[config.mk]
export PLATFORM = asap7
export DESIGN_NAME = mult8u_product_accumulator
export DESIGN_NICKNAME = d
export VERILOG_FILES = /design/src/rtl/mult8u_product_accumulator.sv
export SDC_FILE = /design/constraint.sdc
export NUM_CORES = 1
export LEC_CHECK = 0
export BUFFER_PORTS_ARGS = -buffer_cell BUFx4_ASAP7_75t_R
export CAP_MARGIN = 10
export CORE_UTILIZATION = 45
export CORNER = TC
export DETAILED_ROUTE_END_ITERATION = 10
export GPL_TIMING_DRIVEN = 0
export PLACE_DENSITY = 0.65
export SLEW_MARGIN = 20
export SYNTH_ARGS = -nofsm -noshare
export SYNTH_HDL_FRONTEND = slang
export SYNTH_SLANG_ARGS = --single-unit
[constraint.sdc]
# times in ps, capacitances in fF
create_clock -name clk -period 1440 [get_ports clk]
set_input_delay 144 -clock clk [delete_from_list [all_inputs] [get_ports clk]]
set_output_delay 144 -clock clk [all_outputs]
set_load 0.5 [all_outputs]
[src/rtl/mult8u_product_accumulator.sv]
// Frame accumulator for 16-bit products with a one-entry output buffer; wraps by default, clamps when MULT8U_ACC_SAT_EN is defined.
// state | meaning:  ST_IDLE | no frame open, next beat starts one;  ST_ACC | frame open, summing beats
module mult8u_product_accumulator #(
  parameter int ACC_W = 24,
  parameter int LEN_W = 8
) (
  input  logic             clk,
  input  logic             rst,
  input  logic             in_valid,
  output logic             in_ready,
  input  logic [15:0]      in_product,
  input  logic [LEN_W-1:0] cfg_len,
  output logic             out_valid,
  input  logic             out_ready,
  output logic [ACC_W-1:0] out_sum,
  output logic [LEN_W:0]   out_count,
  output logic             out_overflow
);

  typedef enum logic {ST_IDLE, ST_ACC} state_t;

  state_t             state, state_nxt;
  logic [ACC_W-1:0]   acc;
  logic [LEN_W:0]     cnt;
  logic [LEN_W:0]     len_q;
  logic               ovf_q;

  logic [LEN_W:0]     len_eff;
  logic [LEN_W:0]     cnt_inc;
  logic [ACC_W-1:0]   acc_base;
  logic [ACC_W:0]     sum_full;
  logic [ACC_W-1:0]   acc_val;
  logic               carry;
  logic               ovf_now;
  logic               closing;
  logic               accept;
  logic [LEN_W:0]     frame_len;

  // cfg_len of zero encodes the maximum frame of 2^LEN_W beats
  assign len_eff  = (cfg_len == '0) ? {1'b1, {LEN_W{1'b0}}} : {1'b0, cfg_len};
  assign cnt_inc  = cnt + 1'b1;
  assign acc_base = (state == ST_ACC) ? acc : '0;
  assign sum_full = {1'b0, acc_base} + {{(ACC_W + 1 - 16){1'b0}}, in_product};
  assign carry    = sum_full[ACC_W];
  assign ovf_now  = carry | ((state == ST_ACC) & ovf_q);

`ifdef MULT8U_ACC_SAT_EN
  assign acc_val = ovf_now ? {ACC_W{1'b1}} : sum_full[ACC_W-1:0];
`else
  assign acc_val = sum_full[ACC_W-1:0];
`endif

  assign frame_len = (state == ST_IDLE) ? len_eff : len_q;
  assign in_ready  = !(closing && out_valid && !out_ready);
  assign accept    = in_valid && in_ready;

  always_ff @(posedge clk) begin
    if (rst) state <= ST_IDLE;
    else     state <= state_nxt;
  end

  always_comb begin
    state_nxt = state;
    closing   = 1'b0;
    case (state)
      ST_IDLE: begin
        closing = (len_eff == {{LEN_W{1'b0}}, 1'b1});
        if (accept && !closing) state_nxt = ST_ACC;
      end
      ST_ACC: begin
        closing = (cnt_inc == len_q);
        if (accept && closing) state_nxt = ST_IDLE;
      end
      default: state_nxt = ST_IDLE;
    endcase
  end

  // A closing beat leaves acc/cnt/ovf_q cleared so the next frame starts clean
  always_ff @(posedge clk) begin
    if (rst) begin
      acc   <= '0;
      cnt   <= '0;
      len_q <= '0;
      ovf_q <= 1'b0;
    end else if (accept) begin
      if (state == ST_IDLE) len_q <= len_eff;
      if (closing) begin
        acc   <= '0;
        cnt   <= '0;
        ovf_q <= 1'b0;
      end else begin
        acc   <= acc_val;
        cnt   <= cnt_inc;
        ovf_q <= ovf_now;
      end
    end
  end

  // Reload has priority over pop so a same-cycle pop/close keeps out_valid high
  always_ff @(posedge clk) begin
    if (rst) begin
      out_valid    <= 1'b0;
      out_sum      <= '0;
      out_count    <= '0;
      out_overflow <= 1'b0;
    end else if (accept && closing) begin
      out_valid    <= 1'b1;
      out_sum      <= acc_val;
      out_count    <= frame_len;
      out_overflow <= ovf_now;
    end else if (out_valid && out_ready) begin
      out_valid <= 1'b0;
    end
  end

endmodule

## Yosys cells after proc, flatten, opt, wreduce, memory -nomap -nowiden

Cells that the tools add are included.

- Output and inout port bits: 36
- Register bits: 79
- Logic and storage cells: 40

- Add/sub/neg operators: 2
- Bitwise logic cells: 3
- Equal/unequal tests: 2
- Reduce and logical (&&, ||, !) cells: 12
- Multiplexer cells: 12

Operator list:

| kind | count |
|---|---|
| 24-bit two-way mux | 2 |
| 9-bit two-way mux | 3 |
| 24-bit by 16-bit adder with 25-bit output | 1 |
| 9-bit by 1-bit adder with 9-bit output, second input constant | 1 |
| 9-bit by 1-bit equality test with 1-bit output, second input constant | 1 |
| 9-bit equality test | 1 |
| 8-bit zero test | 1 |
| 1-bit logical AND | 7 |
| 1-bit two-way mux | 5 |
| 1-bit case mux with 2 select lines | 2 |
| 1-bit zero test | 3 |
| 2-bit nonzero test | 1 |
| 1-bit AND | 1 |
| 1-bit inverter | 1 |
| 1-bit bitwise OR | 1 |

## Logic depth before layout (Yosys ltp)

Gate-level depths: netlist (run 1).

- Word-level depth: 11
- Gate-level depth with buffers: 17
- Gate-level depth less buffers: 11

## Least setup slack after synthesis (run 1)

Ideal clock, no wire load.

- Path kind: register to register
- From: register state
- To: register out_overflow
- Cell stages (with the launch flop): 17
- Library setup time: 20.5 ps
- Path slack: 859.3 ps
- Data arrival time: 560.2 ps
- Buffers on the path: 6
- Path through: DFFHQNx1 BUFx2 BUFx2 BUFx2 BUFx2 BUFx2 BUFx2 NOR2x1 FAx1 AO22x1 OR3x1 AO211x2 AO21x1 AO21x1 OR4x1 OA211x2 AOI211x1

- Cells in the longest elaborated chain, start to end: 7
- Elaborated cells between the ends (all ways): 11
- Classes of those cells: add/sub (1); mux (2); bitwise (3); reduce/logical (5)

Ends and longest elaborated chain:

| what | RTL line | RTL |
|---|---|---|
| from (decl) | 22 | `state_t state, state_nxt;` |
| from (signal assigned) | 59 | `else state <= state_nxt;` |
| branches (longest 7 deep; another with 24-bit by 16-bit adder with 25-bit output) | - |  |
| to (signal assigned) | 110 | `out_overflow <= ovf_now;` |
| to (decl) | 17 | `output logic out_overflow` |

Several ways; the timed one is not identified.
A chain may end at the register's enable or synchronous reset.

## Final worst setup path (run 1)

- From: register state
- To: register out_sum[21]

- Cells in the longest elaborated chain, start to end: 7
- Elaborated cells between the ends (all ways): 9
- Classes of those cells: add/sub (1); mux (2); bitwise (1); reduce/logical (5)

Ends and longest elaborated chain:

| what | RTL line | RTL |
|---|---|---|
| branches (longest 7 deep; another with 24-bit by 16-bit adder with 25-bit output) | - |  |
| to (signal assigned) | 108 | `out_sum <= acc_val;` |
| to (decl) | 15 | `output logic [ACC_W-1:0] out_sum,` |

Several ways; the timed one is not identified.

==> run metrics, run 1 <==
PD cells=1590 nW/um^2; Non-Filler Instances=869; drc violations=0; number of port buffers=53; Area after DPL=92.6 sq um; placed cell count=853; first-pass GRT wire length=3090 um; Max FO, Critical Path=10; syn avg cell area=0.120 sq um; final standard cell area without fillers=94.3 sq um; ranking of synthesized cells by area=DFFHQNx1, AO21x1, OA211x2; initial DRC count=154; hpwl dp=1510 um; initial core utilization=45.9%; ANT cells=0; worst-skew pair later-pin latency=66 ps; clock sinks=79; CTS tree=built; worst-margin pin slew=81.7 ps; Highest Clock Rate=1.50 GHz; synthesized instance count=700; Ports=64; critical path startpoint category=register; TNS Setup=0 ps; DR WL/cell=2.31 um; Die Ht=15.7 um; ys flop type=DFFHQNx1; Worst Hold Launch=out_overflow$_SDFFE_PP0P_; Rel. slew slack=74.5%; clk buf depth=2; footprint of the multi-input gates=53.2 sq um; Total GRT Usage=9.88%; YS warnings=1; via count=6558; final setup fails=0; standard cell core area=184 sq um; DRT Pass-1 Iters=4; Critical Path RT=1493 ps; fin. max-slew vios=0; syn nets=729; Area Growth Syn to Fin=11.9%; number of global-route vias before repair=6066; Synth area leader=DFFHQNx1; register area=23.0 sq um; outcome=finished, final reports clean; H-tree levels=3; CTS Hold Buffers Added=0; Routed WL=2010 um; fillcell total=1002; cell area after synthesis=84.3 sq um; Worst Hold Depth=1; top-area cell type share of the netlist area=27.3%; TritonCTS Buffers=9; vias per cell=7.55; WHS Endpoint=out_overflow$_SDFFE_PP0P_; Seq/Total Area, Yosys=27.3%; Crit. End Element=register; Yosys reg bits=79; hold crit path type=register to register; largest net degree at the start of global routing=13; critical path arrival=718 ps; share of layout cells above drive strength 1=40.3%; r2r setup slk=774 ps; Die Width=15.7 um; postcts setup bufs=0; Worst Setup Path Type=register to register; Peak VDD IR=0.437 mV; Reg2Reg Depth=17; final-stage net count=793; Final Wtd Congestion=0.587; P_leak=88.6 nW; Final min period=666 ps; fin crit share=46.2%; clk slew on worst S/H paths=25 ps; Final Skew=5.31 ps; Worst R2R End=out_sum[21]$_SDFFE_PP0P_; GRT overflow=0; die area=246 sq um; count of final hold-check violations=0; worst reg2reg startpoint=state$_SDFF_PP0_; Max Cap Viol=0; Post-synth ARST share=0%; post_cts resized=0; row cnt=50; Antenna Nets Post-Route=0; Unique masters post-synth=41; CTS Root Cell=BUFx4; RSZ-0062 raised after global routing=no
[final cells by class]
cell class,count,share of cell area (%)
well taps,100,3.09
repair buffers,53,5.74
inverters,86,3.99
clock inverters,2,0.155
clock buffers,14,1.64
plain buffers,55,4.56
flip-flops and latches,79,24.4
multi-input cells,480,56.4
[Yosys cell counts, types with 19 or more instances]
library cell  count
XOR2x2           19
AND2x2           30
NAND2x1          29
DFFHQNx1         79
XNOR2x2          30
INVx1            86
OR3x1            30
BUFx2            47
AO21x1           69
OA21x2           31
OA211x2          42
NOR2x1           38
[worst max-delay path by stage]
stage	startpoint	to	slack (ps)	depth (start not counted)
floorplan	state$_SDFF_PP0_	out_overflow$_SDFFE_PP0P_	859	16
global placement	state$_SDFF_PP0_	out_sum[21]$_SDFFE_PP0P_	782	17
detailed placement	state$_SDFF_PP0_	out_sum[21]$_SDFFE_PP0P_	780	17
CTS	state$_SDFF_PP0_	out_overflow$_SDFFE_PP0P_	779	16
global route	state$_SDFF_PP0_	out_sum[21]$_SDFFE_PP0P_	755	17
finish	state$_SDFF_PP0_	out_sum[21]$_SDFFE_PP0P_	774	17
[routing by layer]
metal / track usage (%) / vias up / wire length (um)
M7: 0 / - / 0
M6: 0 / 0 / 0
M5: 2.35 / 0 / 49
M4: 2.34 / 53 / 160
M3: 20.4 / 358 / 1000
M2: 22.6 / 3590 / 798
M1: - / 2557 / -
[sequential cells by signal, summed over array words and instances (netlist names)]
| register | count |
|---|---|
| state | 1 |
| out_sum | 24 |
| out_overflow | 1 |
| ovf_q | 1 |
| out_count | 9 |
| len_q | 9 |
| out_valid | 1 |
| cnt | 9 |
| acc | 24 |
[where the power goes]
part	switching, mW	internal (mW)
Combinational	0.0198	0.0184
Clock	0.0230	0.0196
Sequential	0.00227	0.0673
[through the flow]
stage	util, %	worst slack [ps]	total power, mW	hold slack (ps)
floorplan	-	859	0.103	55.4
global placement	50.4	782	0.110	59.2
detailed placement	50.4	780	0.110	59.0
CTS	51.3	779	0.151	59.7
global route	51.3	755	0.155	60.8
finish	51.3	774	0.150	58.8
[cells by family after synthesis]
| group | after synthesis | synth area share [%] |
|---|---|---|
| adders and majority gates | 5 | 0.865 |
| buffers and inverters | 141 | 9.56 |
| AOI/OAI and AO/OA | 233 | 31.4 |
| and+or+nand+nor | 192 | 21.4 |
| DFF | 79 | 27.3 |
| xor gates and xnor gates | 50 | 9.53 |
[placed cells by master (no fill, tap or decap), types with 29 or more instances in the layout]
cell and instances:
OR3x1 30, OA211x2 42, NAND2x1 29, AND2x2 30, DFFHQNx1 79, OA21x2 31, AO21x1 69, BUFx4 62
BUFx2 50, XNOR2x2 30, INVx1 86, NOR2x1 38
[worst max-delay path, cell delays in order (launching register included)]
cell and delay [ps]:
DFFHQNx1 52, BUFx2 35, BUFx2 49, BUFx2 50, BUFx2 50, BUFx2 44
BUFx2 44, NOR2x1 27, FAx1 45, AO22x1 35, OR3x1 28, AOI21x1 14
OR2x2 28, AO21x1 28, AO32x1 34, BUFx2 34, NAND2x1 20, AO33x2 31
Note: power is estimated with default switching activity, not from simulation.
==> run 2, diff against run 1 <==
--- a/config.mk
+++ b/config.mk
@@ -11,7 +11,7 @@
 export CORNER = TC
 export DETAILED_ROUTE_END_ITERATION = 10
 export GPL_TIMING_DRIVEN = 0
-export PLACE_DENSITY = 0.65
+export PLACE_DENSITY = 0.68
 export SLEW_MARGIN = 20
 export SYNTH_ARGS = -nofsm -noshare
 export SYNTH_HDL_FRONTEND = slang
==> constraint.sdc (replaced) <==
# times in ps, capacitances in fF
create_clock -name clk -period 570 [get_ports clk]
set_input_delay 57 -clock clk [delete_from_list [all_inputs] [get_ports clk]]
set_output_delay 57 -clock clk [all_outputs]
set_load 0.5 [all_outputs]
==> run 2 against run 1 <==
  * Count of clock-buffer cells in the layout fell by 2
  * Clock power rose to 2.5 times the previous value
  * Sequential power rose to 2.5 times the previous value
  * Combinational power rose to 2.5 times the previous value
  * Non-clock buffer count is 2 lower
  * Flip-flop and latch count did not move
  * Hold slack got worse by 25 ps
  * Die area unchanged
  * Largest cell class unchanged
  * Largest power group unchanged
  * Highest routed layer unchanged
==> run metrics, run 2 (same netlist as run 1, synthesis figures left out) <==
ANT cells=0; worst-margin pin slew=80.4 ps; final standard cell area without fillers=94.3 sq um; postcts setup bufs=0; drc violations=0; Crit. End Element=register; CTS tree=built; total power=0.379 mW; Critical Path RT=621 ps; outcome=finished, final reports clean; CTS Root Cell=BUFx4; Routed WL=1950 um; CTS Hold Buffers Added=0; largest net degree at the start of global routing=29; number of global-route vias before repair=6056; Min Hold Slack=34.0 ps; Final Skew=4.86 ps; standard cell core area=184 sq um; Final min period=548 ps; vias per cell=7.60; Total GRT Usage=9.68%; PD cells=4020 nW/um^2; GRT overflow=0; Worst Setup Path Type=register to register; post-layout util=51.3%; Ports=64; initial core utilization=45.9%; final-stage net count=791; clk slew on worst S/H paths=26 ps; Highest Clock Rate=1.83 GHz; TritonCTS Buffers=9; critical path startpoint category=register; fin. max-slew vios=0; hold crit path type=input port to register; RSZ-0062 raised after global routing=no; initial DRC count=147; Die Width=15.7 um; first-pass GRT wire length=3050 um; Die Ht=15.7 um; TNS Setup=0 ps; DR WL/cell=2.25 um; hpwl dp=1490 um; row cnt=50; final setup fails=0; H-tree levels=3; Max FO, Critical Path=28; clock sinks=79; Antenna Nets Post-Route=0; count of final hold-check violations=0; Peak VDD IR=1.17 mV; Largest regs=acc (24), out_sum (24); P_leak=88.6 nW; number of port buffers=53; Max Cap Viol=0; critical path arrival=599 ps; fin crit share=96.1%; clk buf depth=2; via count=6590; share of layout cells above drive strength 1=40.2%; die area=246 sq um; commonest non-fill, non-tap cell in the layout=INVx1; Final Wtd Congestion=0.583; Area after DPL=92.7 sq um; Rel. slew slack=74.9%; most frequent cells in the layout=INVx1, DFFHQNx1, AO21x1; worst-skew pair later-pin latency=66 ps; Area Growth Syn to Fin=11.8%; DRT Pass-1 Iters=4
-- run 2: final timing paths --
| path | cells after the start | slack (ps) | endpoint | from |
|---|---|---|---|---|
| min | 3 | 34 | acc[0]$_SDFFE_PP0P_ | in_product[0] |
| max reg2reg | 14 | 22 | out_overflow$_SDFFE_PP0P_ | state$_SDFF_PP0_ |
| max | 14 | 22 | out_overflow$_SDFFE_PP0P_ | state$_SDFF_PP0_ |
| min reg2reg | 1 | 59 | out_overflow$_SDFFE_PP0P_ | out_overflow$_SDFFE_PP0P_ |
-- run 2: layout make-up --
type | instances | area, sq um
repair buffers | 53 | 5.41
plain buffers | 53 | 4.26
multi-input cells | 480 | 53.2
well taps | 100 | 2.92
fillers | 951 | 89.4
clock buffers | 12 | 1.36
clock inverters | 4 | 0.321
inverters | 86 | 3.76
flip-flops and latches | 79 | 23.0
-- run 2: routing by layer --
layer | wire length [um] | vias to the layer above | global-route usage [%]
M4 | 175 | 54 | 2.31
M6 | 0 | 0 | 0
M7 | 0 | - | 0
M2 | 757 | 3587 | 21.7
M3 | 962 | 396 | 20.1
M1 | - | 2553 | -
M5 | 54 | 0 | 2.70
-- run 2: worst max-delay path: stages (launching register included) --
cell and delay [ps]:
DFFHQNx1 53, BUFx2 35, BUFx3 39, BUFx3 38
BUFx6f 37, NOR2x1 22, FAx1 33, AO22x1 36
OR3x1 41, AO211x2 31, AO21x1 32, AO21x1 29
OR4x1 44, OA211x2 42, AOI211x1 15
-- run 2: repair_timing --
| action | CTS | global route |
|---|---|---|
| cloned | 0 | 0 |
| setup endpoints to repair | 21 | 10 |
| pin swaps | 1 | 1 |
| gates resized for setup | 1 | 3 |
-- run 2: power breakdown --
part	total, mW	switching, mW	internal [mW]
clock network	0.107	0.0612	0.0454
logic	0.0962	0.0496	0.0465
registers	0.176	0.00583	0.170
total	0.379	0.117	0.262
-- run 2: metrics by stage --
stage	instances	setup WS, ps
3_5_place_dp	853	-65.9
5_1_grt	867	5.34
3_3_place_gp	853	-61.7
2_1_floorplan	700	5.47
6_report	867	22.3
4_1_cts	867	4.77
==> run 3, diff against run 2 <==
--- a/config.mk
+++ b/config.mk
@@ -7,11 +7,13 @@
 export LEC_CHECK = 0
 export BUFFER_PORTS_ARGS = -buffer_cell BUFx4_ASAP7_75t_R
 export CAP_MARGIN = 10
-export CORE_UTILIZATION = 45
+export CELL_PAD_IN_SITES_DETAIL_PLACEMENT = 0
+export CELL_PAD_IN_SITES_GLOBAL_PLACEMENT = 1
+export CORE_UTILIZATION = 43
 export CORNER = TC
 export DETAILED_ROUTE_END_ITERATION = 10
 export GPL_TIMING_DRIVEN = 0
-export PLACE_DENSITY = 0.68
+export PLACE_DENSITY_LB_ADDON = 0.1
 export SLEW_MARGIN = 20
 export SYNTH_ARGS = -nofsm -noshare
 export SYNTH_HDL_FRONTEND = slang
==> constraint.sdc (replaced) <==
# times in ps, capacitances in fF
create_clock -name clk -period 450 [get_ports clk]
set_input_delay 45 -clock clk [delete_from_list [all_inputs] [get_ports clk]]
set_output_delay 45 -clock clk [all_outputs]
set_load 0.5 [all_outputs]
==> run 3 against run 2 <==
  * The flow now finishes with violations (setup timing)
  * Count of clock-buffer cells in the layout grew 1
  * Largest cell class unchanged
  * Largest power group unchanged
  * Sequential share of layout area shrank 0.79 points
  * Critical path type unchanged
  * Wire length grew 9.0%
==> run metrics, run 3 (same netlist as run 1, synthesis figures left out) <==
vias per cell=7.54; most frequent cells in the layout=INVx1, DFFHQNx1, AO21x1; CTS Hold Buffers Added=0; via count=6672; Area Growth Syn to Fin=15.6%; standard cell core area=192 sq um; final setup fails=3; final-stage net count=808; Critical Path RT=503 ps; failing checks=setup timing; Ports=64; clk slew on worst S/H paths=26 ps; hold crit path type=input port to register; TritonCTS Buffers=9; Final Skew=4.77 ps; P_leak=94.8 nW; Clock Power Share=33.3%; worst-skew pair later-pin latency=65 ps; clk buf depth=2; worst-margin pin slew=82.9 ps; Worst Setup Path Type=register to register; commonest non-fill, non-tap cell in the layout=INVx1; internal cell power=0.374 mW; Min Hold Slack=23.1 ps; clock sinks=79; Peak VDD IR=1.44 mV; Rel. slew slack=74.1%; Total GRT Usage=9.84%; Highest Clock Rate=2.22 GHz; first-pass GRT wire length=3220 um; fin. max-slew vios=0; Final Wtd Congestion=0.556; initial core utilization=43.9%; hpwl dp=1590 um; Max Cap Viol=0; Psw=0.152 mW; number of global-route vias before repair=6079; H-tree levels=3; fraction of power consumed by combinational cells=24.3%; Max FO, Critical Path=10; GRT overflow=0; Die Width=16.0 um; Largest regs=acc (24), out_sum (24); Non-Filler Instances=885; ANT cells=0; row cnt=51; count of final hold-check violations=0; DRT Pass-1 Iters=3; largest net degree at the start of global routing=20; outcome=finished, violations left; critical path startpoint category=register; Setup WS pre-CTS=-83.1 ps; initial DRC count=181; critical path arrival=504 ps; final setup margin=-0.809 ps; CTS tree=built; Crit. End Element=register; CTS Root Cell=BUFx4; fillcell total=1043; Die Ht=16.0 um; drc violations=0; Seq pwr share=42.4%; Antenna Nets Post-Route=0; fin crit share=100%; share of layout cells above drive strength 1=42.1%; PD cells=5390 nW/um^2; Routed WL=2130 um; die area=256 sq um; Final min period=451 ps; number of port buffers=53; DR WL/cell=2.40 um; RSZ-0062 raised after global routing=yes; Sw Ratio=28.9%; placed cell count=855
[run 3: worst max-delay path, cell delays in order, from the launching register on]
cell and delay [ps]:
DFFHQNx1 68, OR4x2 61, OR5x1 57, XNOR2x1 24
OA211x2 42, AO32x1 37, BUFx6f 22, NAND2x1 14
BUFx3 32, BUFx2 39, OA211x2 34
[run 3: metal layers]
layer	GRT usage, %	wire length (um)	vias up
M7	0	0	-
M6	0	0	0
M1	-	-	2587
M4	1.89	141	40
M3	20.5	1060	353
M5	2.28	43	0
M2	22.8	879	3692
[run 3: cell type report]
cell class,instances,area [sq um],share of cell area (%)
plain buffers,51,4.49,4.61
clock buffers,13,2.11,2.17
clock inverters,2,0.175,0.180
inverters,86,3.76,3.86
multi-input cells,480,53.6,55.0
flip-flops and latches,79,23.0,23.6
well taps,102,2.97,3.05
repair buffers,72,7.29,7.48
[run 3: path summary, 6_finish.rpt]
check / start / end / slack [ps] / cells past startpoint
worst max register to register: cnt[2]$_SDFFE_PP0P_ / out_count[2]$_SDFFE_PP0P_ / -0.8 / 10
worst min-delay path: in_product[0] / acc[0]$_SDFFE_PP0P_ / 23 / 3
worst max-delay path: cnt[2]$_SDFFE_PP0P_ / out_count[2]$_SDFFE_PP0P_ / -0.8 / 10
worst min register to register: acc[16]$_SDFFE_PP0P_ / acc[16]$_SDFFE_PP0P_ / 60 / 1
[run 3: timing repair]
action / in CTS / in global routing
setup buffers: 14 / 3
gates cloned: 1 / 1
pin swaps: 16 / 15
gates resized for setup: 7 / 7
setup endpoints to repair: 60 / 30
[run 3: through the flow]
step	total power [mW]	cell area [sq um]	util, %	setup TNS [ps]
2_1_floorplan	0.335	85.5	-	-110
3_5_place_dp	0.358	93.8	48.9	-1203
4_1_cts	0.528	97.1	50.6	0
5_1_grt	0.539	97.4	50.8	-39.1
3_3_place_gp	0.357	93.8	48.9	-1164
6_report	0.525	97.4	50.8	-1.57
[run 3: power groups by stage]
stage | Combinational [mW] | Sequential [mW] | Clock (mW)
floorplan | 0.104 | 0.231 | 0
global route | 0.133 | 0.223 | 0.184
detailed placement | 0.126 | 0.232 | 0
finish | 0.128 | 0.223 | 0.175
CTS | 0.128 | 0.222 | 0.177
global placement | 0.126 | 0.231 | 0
